File: src/rtl/buffer_memory_commit.sv
// buffer_memory_commit
//   FIFO-style buffer with a speculative write side. Words are written
//   speculatively and become readable only after a commit. A discard throws
//   away every word written since the last commit.
//
// Ports
//   clk        single clock, all state updates on the rising edge
//   reset      synchronous, active-high; overrides every other input
//   data_in    write word
//   wr_en      speculative write request
//   commit     publish all speculative words (includes a same-cycle write)
//   discard    drop all uncommitted words (wins over commit)
//   rd_en      read request
//   data_out   registered read word, held when no read is accepted
//   out_valid  data_out holds the word from the previous cycle's accepted read
//   data_av    at least one committed, unread word
//   full       committed + uncommitted words == DEPTH
//   empty      no stored words at all
//   level      committed unread word count
//   overflow   one-cycle pulse: write refused because the buffer was full
//   underflow  one-cycle pulse: read refused because nothing was committed
//
// Handshake semantics: a write is taken on a rising edge when wr_en=1,
// full=0 and discard=0 (full is the pre-edge value). A read is taken on a
// rising edge when rd_en=1 and data_av=1; its word appears on data_out with
// out_valid=1 during the following cycle. A refused request is not retried by
// the block; it only raises overflow/underflow for one cycle.

module buffer_memory_commit #(
  parameter int DATA_WIDTH = 32,
  parameter int ADDR_WIDTH = 4
) (
  input  logic                  clk,
  input  logic                  reset,
  input  logic [DATA_WIDTH-1:0] data_in,
  input  logic                  wr_en,
  input  logic                  commit,
  input  logic                  discard,
  input  logic                  rd_en,
  output logic [DATA_WIDTH-1:0] data_out,
  output logic                  out_valid,
  output logic                  data_av,
  output logic                  full,
  output logic                  empty,
  output logic [ADDR_WIDTH:0]   level,
  output logic                  overflow,
  output logic                  underflow
);

  localparam int DEPTH = 1 << ADDR_WIDTH;
  localparam int PTR_W = ADDR_WIDTH + 1;

  // Pointers carry one extra wrap bit so that full and empty are
  // distinguishable; they wrap naturally modulo 2*DEPTH.
  logic [PTR_W-1:0] wr_ptr;
  logic [PTR_W-1:0] cm_ptr;
  logic [PTR_W-1:0] rd_ptr;

  logic [DATA_WIDTH-1:0] mem [DEPTH];

  logic [PTR_W-1:0] used;
  logic             wr_fire;
  logic             rd_fire;
  logic [PTR_W-1:0] wr_ptr_next;

  assign used    = wr_ptr - rd_ptr;
  assign level   = cm_ptr - rd_ptr;
  assign full    = (used == PTR_W'(DEPTH));
  assign empty   = (used == '0);
  assign data_av = (level != '0);

  // A discard in the same cycle drops the write outright, so it neither
  // stores nor counts as an overflow.
  assign wr_fire = wr_en && !full && !discard;
  assign rd_fire = rd_en && data_av;

  always_comb begin
    wr_ptr_next = wr_ptr;
    if (discard) begin
      wr_ptr_next = cm_ptr;
    end else if (wr_fire) begin
      wr_ptr_next = wr_ptr + PTR_W'(1);
    end
  end

  always_ff @(posedge clk) begin
    if (reset) begin
      wr_ptr    <= '0;
      cm_ptr    <= '0;
      rd_ptr    <= '0;
      data_out  <= '0;
      out_valid <= 1'b0;
      overflow  <= 1'b0;
      underflow <= 1'b0;
    end else begin
      wr_ptr <= wr_ptr_next;
      // Commit captures the post-edge write pointer, so a same-cycle write
      // is published too. Discard wins and leaves cm_ptr alone.
      if (commit && !discard) begin
        cm_ptr <= wr_ptr_next;
      end
      if (rd_fire) begin
        data_out <= mem[rd_ptr[ADDR_WIDTH-1:0]];
        rd_ptr   <= rd_ptr + PTR_W'(1);
      end
      out_valid <= rd_fire;
      overflow  <= wr_en && full && !discard;
      underflow <= rd_en && !data_av;
    end
  end

  // Storage array: no reset, one write port and one read port. The read
  // slot is always committed and the write slot never is, so the two ports
  // never touch the same word in one cycle.
  always_ff @(posedge clk) begin
    if (wr_fire && !reset) begin
      mem[wr_ptr[ADDR_WIDTH-1:0]] <= data_in;
    end
  end

endmodule

File: config.mk
export PLATFORM = ihp-sg13g2
export DESIGN_NAME = buffer_memory_commit
export DESIGN_NICKNAME = d
export VERILOG_FILES = /design/src/rtl/buffer_memory_commit.sv
export SDC_FILE = /design/constraint.sdc
export NUM_CORES = 1
export LEC_CHECK = 0
export ABC_AREA = 1
export BUFFER_PORTS_ARGS = -buffer_cell sg13g2_buf_2
export CAP_MARGIN = 20
export CORE_AREA = 18 18 354 357
export DETAILED_ROUTE_END_ITERATION = 10
export DIE_AREA = 0 0 372 375
export MAX_ROUTING_LAYER = Metal4
export PLACE_DENSITY = 0.7
export SLEW_MARGIN = 15
export SYNTH_ARGS = -nofsm -noshare
export SYNTH_HDL_FRONTEND = slang
export SYNTH_SLANG_ARGS = --single-unit
File: constraint.sdc
create_clock -name clk -period 3.12 [get_ports clk]
set_input_delay 0.468 -clock clk [delete_from_list [all_inputs] [get_ports clk]]
set_output_delay 0.468 -clock clk [all_outputs]
set_load 0.02 [all_outputs]
==> flow_summary.ini, run 1 <==
[placement]
placed_area_sq_mm = 0.05304
dp_hpwl_mm = 79.21
port_buffers = 80
place.gp.congestion = 0.5702

[timing]
rsz0062_at_grt = no
tns_ns = 0
clock.fmax_mhz = 425.5
slew_violations = 0
worst_clock_skew_ns = 0.01678
finalCriticalPeriod_ns = 2.350
hold_viol = 0
max_slew_margin = 0.7585
final-setup-viol-count = 0
drv_fanout = 1
tightest_slew_ns = 0.6055
fin_crit_sh = 0.7533

[global_routing]
grt_pass1_vias = 22130
grt_max_degree = 17
grtUsageTotal = 0.1323
grt-ovfl-total = 0
antenna_found_initial = 0
grt_pass1_wl_mm = 157.9

[detailed_routing]
drtIter0Drc = 1174
drt-total-wl_mm = 104.8
wl_per_cell_microns = 28.25
route.detailed.drc = 0
vias = 21800
drt-vias-per-instance = 5.878
wl_metal2_mm = 52.45
postRouteAntennaNets = 0
wl_metal3_mm = 48.94
wl_metal4_mm = 3.386
dr.pass1.iters = 5

[clock_network]
hold_buffers = 0
cts_setup_buffers = 0
clk_latency_ns = 0.34
cts_tree = built
clockRootBuffer = buf_16
clock_sinks = 562
cts_resized = 0
cts_made_buffers = 88
cts.path.max_buffers = 3
h-tree-depth = 4
clk_pin_slew_ns = 0.02

[logic_synthesis]
synth_cell_types = 33
yosysWarnings = 1
syn_avg_cell_area_sq_um = 17.59
syn-cell-area_sq_mm = 0.05025
yosys.area.top_type_share = 0.5479
synth-seq-cells = 562
synth_cells = 2857
synth_seq_area_share = 0.5479
synth_top_cell_by_area = dfrbpq_1
synth_area_leaders = dfrbpq_1, o21ai_1, nand2_1

[layout]
layout.nets = 3739
fin_area_sq_mm = 0.05749
syn_to_final_growth_pct = 14.40
layout_commonest_cell = nand2_1
n_antenna_cell = 0
drive_gt1_frac = 0.07576
layout_common_cells = nand2_1, o21ai_1, dfrbpq_1, tiehi, buf_1

[setup_path]
cp-start-kind = flip-flop
cp.required_ns = 3.33
path_cells = buf_1 > nor2_1 > buf_2 > buf_2 > buf_2 > a21o_1 > a221oi_1 > a21oi_1 > a22oi_1 > nand2b_1 > a21oi_1
cp_max_fo = 8
cp.arrival_ns = 2.56
cp.buffers_inverters = 4
end_kind = flip-flop
crit_path_top_delay_cell = nor2_1
critPathMaxStageDelay_ns = 0.33
cp_top_family = buffers and inverters
critical_path_class = reg -> reg
crit_path_frequent_cell = buf_2
r2r_slack_ns = 0.77

[status]
status = complete, but fails checks
violations = fanout limit

[job]
drv_cap = 0

[power_and_ir_drop]
powerDensity_mw_per_mm2 = 350.2
irDropWorstVdd_v = 0.005817
leakage_nw = 3765
p_total_mw = 20.13

[min_path]
hold_path.class = reg -> reg

[floorplanning]
num_rows = 89
io_pins = 81
initial_core_util = 0.4452
tap_cells = 0
core_area_sq_mm = 0.1129
fp.dieH_microns = 375
die_w_microns = 372
die-area_sq_mm = 0.1395
[tightest hold or removal path, cell delays in order, from the launching register on]
cell      delay [ns]
dfrbpq_1        0.17
nand2_1         0.04
o21ai_1         0.04
[metal layers]
layer   global-route usage  vias up  part of all wire
Metal3              0.1647      480              0.47
Metal4            0.001012        0             0.032
Metal1                   -    11230                 -
Metal2              0.2236    10100              0.50
Metal5                   -        -                 0
[sequential cells by signal (all words and copies together), names as in the netlist]
register,cells
rd_ptr,5
wr_ptr,5
data_out,32
mem,512
cm_ptr,5
out_valid,1
underflow,1
overflow,1
[cells by family after synthesis]
| group | share of synthesized area |
|---|---|
| buffers and inverters | 0.1041 |
| DFF | 0.5479 |
| other | 0.0001444 |
| AOI/OAI and AO/OA | 0.1574 |
| and+or+nand+nor | 0.1770 |
| xor gates and xnor gates | 0.005199 |
| muxes | 0.008304 |
[synth_stat cells (all sizes together)]
master    n
a221oi   60
xnor2    13
nor4      4
dfrbpq  562
nor2b    19
nand3   165
mux2     23
nand2   680
tiehi     1
o21ai   570
nor2     24
nand3b    1
nand4     3
a22oi    40
and2     11
a21oi   142
buf     265
nand2b  175
inv      78
xor2      5
a21o     11
nor3      5
[where the power goes]
part | switching, mW | internal [mW] | total [mW]
Clock | 2.25 | 4.56 | 6.81
Sequential | 0.316 | 10.9 | 11.2
Combinational | 1.26 | 0.825 | 2.08
Total | 3.82 | 16.3 | 20.1
[metrics by stage]
step | utilization | setup slack (ns) | cells | hold WS [ns]
detailed placement | 0.4699 | 0.8506 | 3611 | 0.2783
finish | 0.5093 | 0.7696 | 3709 | 0.2829
global route | 0.5093 | 0.5621 | 3709 | 0.2558
CTS | 0.5093 | 0.7805 | 3709 | 0.2648
floorplan | - | 1.484 | 3418 | 0.2641
global placement | 0.4699 | 0.8904 | 3611 | 0.2745
[path summary, 6_finish.rpt]
path | cells past startpoint | end | start
setup / recovery | 11 | data_out[20] | rd_ptr[0]
hold / removal | 2 | mem[5][31] | mem[5][31]
setup reg to reg | 11 | data_out[20] | rd_ptr[0]
hold reg to reg | 2 | mem[5][31] | mem[5][31]
[cell type report]
| cell class | count | area (sq um) |
|---|---|---|
| tie cells | 562 | 4079 |
| inverters | 78 | 440.9 |
| repair buffers | 458 | 3507 |
| fillers | 6382 | 55390 |
| multi-input cells | 1951 | 17490 |
| flip-flops and latches | 562 | 27530 |
| clock buffers | 98 | 4445 |
Note: power is estimated with default switching activity, not from simulation.
==> inputs of run 2 (changes only) <==
ABC_AREA = 0   (was 1)
CORE_AREA = 18 18 350 353   (was 18 18 354 357)
DIE_AREA = 0 0 368 371   (was 0 0 372 375)
clock period = 2.2 ns   (was 3.12 ns; I/O delays follow)
==> run 2 against run 1 <==
Compared with the run above: the run still ends with fanout limit unresolved; critical path depth did not move; core utilization grew 0.63 points; register-to-register slack got worse by 0.68 ns; count of clock-buffer cells in the layout unchanged; clock power is 41% higher; synthesized cell count shrank 41%; sequential power is 41% higher.
==> flow_summary.ini, run 2 <==
[status]
status = complete, but fails checks
violations = fanout limit

[power_and_ir_drop]
leakage_nw = 3739
irDropWorstVdd_v = 0.01037
clkPwrFrac = 0.323
p_comb_frac = 0.143
netSwitchingFraction = 0.1733
p_int_mw = 24.52
pwr-share-seq = 0.534
powerDensity_mw_per_mm2 = 521.6
p_sw_mw = 5.143

[placement]
placed_area_sq_mm = 0.05241
dp_hpwl_mm = 64.54
place.gp.congestion = 0.5909
port_buffers = 80

[setup_path]
cp.required_ns = 2.41
r2r_slack_ns = 0.09
cp-start-kind = flip-flop
cp_max_fo = 8
timing.critical_path.from = rd_ptr[1]
r2r_start = rd_ptr[1]
reg2reg_to = mem[5][18]
crit_end = mem[5][18]
end_kind = flip-flop
critical_path_class = reg -> reg
cp.arrival_ns = 2.32
reg2reg_depth = 11

[clock_network]
cts_tree = built
clockRootBuffer = buf_16
clk_latency_ns = 0.33
cts_made_buffers = 88
h-tree-depth = 4
hold_buffers = 0
clock_sinks = 562
cts.path.max_buffers = 3
clk_pin_slew_ns = 0.02

[timing]
finalCriticalPeriod_ns = 2.113
hold_viol = 0
timing.hold.ws_ns = 0.1966
tns_ns = 0
fin_crit_sh = 0.9604
final-setup-viol-count = 0
slew_violations = 0
clock.fmax_mhz = 473.3
rsz0062_at_grt = no
max_slew_margin = 0.7905
tightest_slew_ns = 0.5253
drv_fanout = 1
worst_clock_skew_ns = 0.008938

[layout]
layout_common_cells = dfrbpq_1, tiehi, mux2_1, buf_1, mux4_1
layout.nets = 2505
largest_reg_flops = 512
syn_to_final_growth_pct = 16.02
drive_gt1_frac = 0.1172
n_fill_cell = 5648
fin_area_sq_mm = 0.05689
n_antenna_cell = 0

[logic_synthesis]
synth_cell_types = 38
synth_area_leaders = dfrbpq_1, mux2_1, mux4_1
syn_avg_cell_area_sq_um = 28.93
synth_most_common_cell = dfrbpq_1
syn-cell-area_sq_mm = 0.04904
yosys-top-cells-count = dfrbpq_1, mux2_1, mux4_1
yosys.area.top_type_share = 0.5615
synth-seq-cells = 562
synth_seq_area_share = 0.5615
synth_cells = 1695
synth_top_cell_by_area = dfrbpq_1
yosysWarnings = 1
ys.flop_type = dfrbpq_1

[detailed_routing]
dr.pass1.iters = 5
wl_metal2_mm = 46.99
drt-vias-per-instance = 5.998
route.detailed.drc = 0
drt-total-wl_mm = 87.28
wl_metal3_mm = 39.35
drtIter0Drc = 641
wl_per_cell_microns = 35.26
postRouteAntennaNets = 0
vias = 14850
wl_metal4_microns = 935

[floorplanning]
die_w_microns = 368
io_pins = 81
tap_cells = 0
num_rows = 88
initial_core_util = 0.4444
die-area_sq_mm = 0.1365
core_area_sq_mm = 0.1103
fp.dieH_microns = 371

[global_routing]
grtUsageTotal = 0.1141
grt_pass1_vias = 16560
antenna_found_initial = 0
grt_pass1_wl_mm = 130.6
grt_max_degree = 17
grt-ovfl-total = 0

[job]
drv_cap = 0

[min_path]
hold_path.class = in -> reg
==> run 2: changes by cell type after synthesis, sizes merged, moves of 39 or more <==
cell and change:
mux2 +492, inv -67, nand2b -136, a21oi -95
a221oi -57, nand2 -638, o21ai -554, buf -61
mux4 +160, a22oi -39, nand3 -161
==> run 2: critical path, cell delays in order, from the launching register on <==
cell,delay (ns)
dfrbpq_1,0.23
nand2b_2,0.15
a21oi_2,0.14
o21ai_1,0.11
a221oi_1,0.21
o21ai_1,0.15
buf_8,0.12
buf_1,0.15
nor3_2,0.14
buf_4,0.17
buf_2,0.20
mux2_1,0.20
==> run 2: final cells by class <==
cell class,count,area [sq um],share of cell area
inverters,11,61.69,0.001084
clock buffers,98,4445,0.07814
flip-flops and latches,562,27530,0.4839
repair buffers,325,2867,0.05039
multi-input cells,917,17910,0.3148
tie cells,562,4079,0.07170
==> run 2: metal layers <==
metal | vias to the layer above | part of all wire | GRT usage
Metal4 | 0 | 0.011 | 0.001456
Metal3 | 120 | 0.45 | 0.1349
Metal2 | 6929 | 0.54 | 0.2003
Metal5 | - | 0 | -
Metal1 | 7796 | - | -
==> run 2: repair_timing <==
item,CTS,global route
resized for setup,0,9
setup endpoints to repair,0,27
setup buffers,0,0
==> run 2: per-stage QoR <==
stage	std cells	util	power (mW)	worst slack, ns
5_1_grt	2475	0.5156	30.47	0.0003810
3_5_place_dp	2377	0.4751	20.19	0.08441
4_1_cts	2475	0.5154	29.77	0.04352
2_1_floorplan	2256	-	19.31	0.5389
6_report	2475	0.5156	29.67	0.08713
3_3_place_gp	2377	0.4751	20.10	0.1089
==> run 2: worst min path at each step <==
| stage | startpoint | depth (start not counted) | to | slack, ns |
|---|---|---|---|---|
| after detailed placement | data_out[1] | 2 | data_out[1] | 0.30 |
| after CTS | data_in[29] | 2 | mem[15][29] | 0.13 |
| final | data_in[29] | 2 | mem[15][29] | 0.20 |
| after global placement | data_out[28] | 2 | data_out[28] | 0.29 |
| after global routing | data_in[29] | 2 | mem[15][29] | 0.12 |
| after floorplan | mem[13][10] | 1 | mem[13][10] | 0.30 |
==> run 2: power by group through the flow <==
stage          combinational [mW]  sequential [mW]  clock, mW
2_1_floorplan                3.47             15.8          0
3_3_place_gp                 4.18             15.9          0
3_5_place_dp                 4.23             16.0          0
4_1_cts                      4.26             15.9       9.66
5_1_grt                      4.51             15.9       10.0
6_report                     4.24             15.8       9.59
==> run 2: cells by family (layout without fill, tap and decap cells) <==
| family | count (synthesis) | count (layout) | share of synthesized area |
|---|---|---|---|
| AO/OA/AOI/OAI | 67 | 67 | 0.01321 |
| XOR/XNOR | 21 | 21 | 0.006216 |
| buffers and inverters | 215 | 434 | 0.07326 |
| flip-flops | 562 | 562 | 0.5615 |
| multiplexers | 675 | 675 | 0.3149 |
| other | 1 | 562 | 0.0001480 |
| AND/OR/NAND/NOR | 154 | 154 | 0.03082 |
==> inputs of run 3 (changes only) <==
SETUP_SLACK_MARGIN = 0.2   (was unset)
==> run 3 against run 2 <==
Compared with the run above: the flow still finishes with violations (fanout limit); clock skew is essentially flat; power grew 0.17%; first-iteration DRC count shrank 11%; via count grew 0.36%; critical path type unchanged; final cell count grew 0.77%; die area is the same; cell area grew 1.0%; non-clock buffer count grew 19; sequential share of layout area shrank 0.46 points.
==> flow_summary.ini, run 3 (synthesis results as in run 2) <==
[detailed_routing]
postRouteAntennaNets = 0
dr.pass1.iters = 4
drt-vias-per-instance = 5.974
drtIter0Drc = 573
drt-total-wl_mm = 87.54
wl_per_cell_microns = 35.10
vias = 14900
route.detailed.drc = 0

[setup_path]
cp_max_fo = 8
end_kind = flip-flop
r2r_start = rd_ptr[1]
cp.required_ns = 2.41
reg2reg_depth = 11
reg2reg_to = mem[5][18]
critical_path_class = reg -> reg
cp.arrival_ns = 2.18
r2r_slack_ns = 0.23
cp-start-kind = flip-flop

[global_routing]
grt_max_degree = 17
grt_busiest_layer = Metal2
grt-ovfl-total = 0
grt_use_metal3 = 0.1351
grt_pass1_vias = 16580
grt_use_metal4 = 0.001456
grtUsageTotal = 0.1142
use_metal2 = 0.2005
grt_pass1_wl_mm = 130.8
antenna_found_initial = 0

[timing]
tightest_slew_ns = 0.5410
drv_fanout = 1
postLayoutSetupSlackWorst_ns = 0.2302
hold_viol = 0
tns_ns = 0
max_slew_margin = 0.7842
final-setup-viol-count = 0
fin_crit_sh = 0.8953
slew_violations = 0
worst_clock_skew_ns = 0.008746
rsz0062_at_grt = yes
clock.fmax_mhz = 507.7
finalCriticalPeriod_ns = 1.970

[layout]
layout_commonest_cell = tiehi
drive_gt1_frac = 0.1291
largest_reg_flops = 512
n_antenna_cell = 0
syn_to_final_growth_pct = 17.17
layout.nets = 2524
final_util = 0.5208
layout_common_cells = tiehi, dfrbpq_1, mux2_1, mux4_1, buf_1

[min_path]
hold_path.class = in -> reg
hold_start = data_in[29]
holdPathStages = 2
hold_path_end = mem[15][29]

[status]
status = complete, but fails checks
violations = fanout limit

[clock_network]
h-tree-depth = 4
clk_latency_ns = 0.33
clock_sinks = 562
cts_tree = built
hold_buffers = 0
clk_pin_slew_ns = 0.02
clockRootBuffer = buf_16
cts.path.max_buffers = 3
cts_made_buffers = 88

[power_and_ir_drop]
irDropWorstVdd_v = 0.01037
powerDensity_mw_per_mm2 = 517.3
leakage_nw = 3724

[floorplanning]
num_rows = 88
io_pins = 81
die-area_sq_mm = 0.1365
die_w_microns = 368
fp.dieH_microns = 371
initial_core_util = 0.4444
tap_cells = 0
core_area_sq_mm = 0.1103

[placement]
place.gp.congestion = 0.5909
dp_slack_ns = 0.08441
port_buffers = 80
dp_hpwl_mm = 64.54

[job]
drv_cap = 0
==> run 3: metal layers <==
layer | vias to the layer above | wire length (microns)
Metal3 | 128 | 39380
Metal5 | - | 0
Metal2 | 6940 | 47000
Metal1 | 7830 | -
Metal4 | 0 | 1168
==> run 3: how the worst max path moves through the flow <==
stage,startpoint,endpoint,depth (start not counted)
2_1_floorplan,rd_ptr[1],mem[6][10],13
3_3_place_gp,rd_ptr[1],data_out[9],9
3_5_place_dp,rd_ptr[1],data_out[9],9
4_1_cts,rd_ptr[1],full,8
5_1_grt,rd_ptr[0],full,9
6_report,rd_ptr[1],mem[5][18],11
==> run 3: worst max-delay path, stage by stage, from the launching register on <==
cell and delay (ns):
dfrbpq_2 0.21, nand2b_2 0.13, a21oi_2 0.15, o21ai_1 0.12, a221oi_1 0.21, o21ai_1 0.16, buf_8 0.12, buf_2 0.12
nor3_2 0.13, buf_4 0.17, buf_4 0.16, mux2_1 0.18
==> run 3: area by class of cell <==
| type | instances | area [sq um] |
|---|---|---|
| tie | 562 | 4079 |
| multi-input combinational | 917 | 17930 |
| clock buffer | 98 | 4445 |
| fill | 5593 | 52870 |
| inverter | 11 | 61.69 |
| sequential | 562 | 27540 |
| timing repair buffer | 344 | 3402 |
==> run 3: stage by stage <==
stage | area [sq um] | power [mW] | hold slack (ns) | cells
after floorplan | 53110 | 19.31 | 0.2985 | 2256
after global placement | 52410 | 20.10 | 0.2926 | 2377
after detailed placement | 52410 | 20.19 | 0.2971 | 2377
after CTS | 57080 | 29.79 | 0.1267 | 2477
after global routing | 57460 | 30.53 | 0.1187 | 2494
final | 57460 | 29.72 | 0.1967 | 2494
==> run 3: repair_timing <==
action | CTS | global route
setup endpoints to repair | 249 | 416
setup buffers | 2 | 17
gates resized for setup | 45 | 47
pin swaps | 2 | 11
==> run 3: power breakdown <==
| group | internal [mW] | switching, mW |
|---|---|---|
| Clock | 6.46 | 3.12 |
| Sequential | 15.4 | 0.427 |
| Combinational | 2.68 | 1.61 |
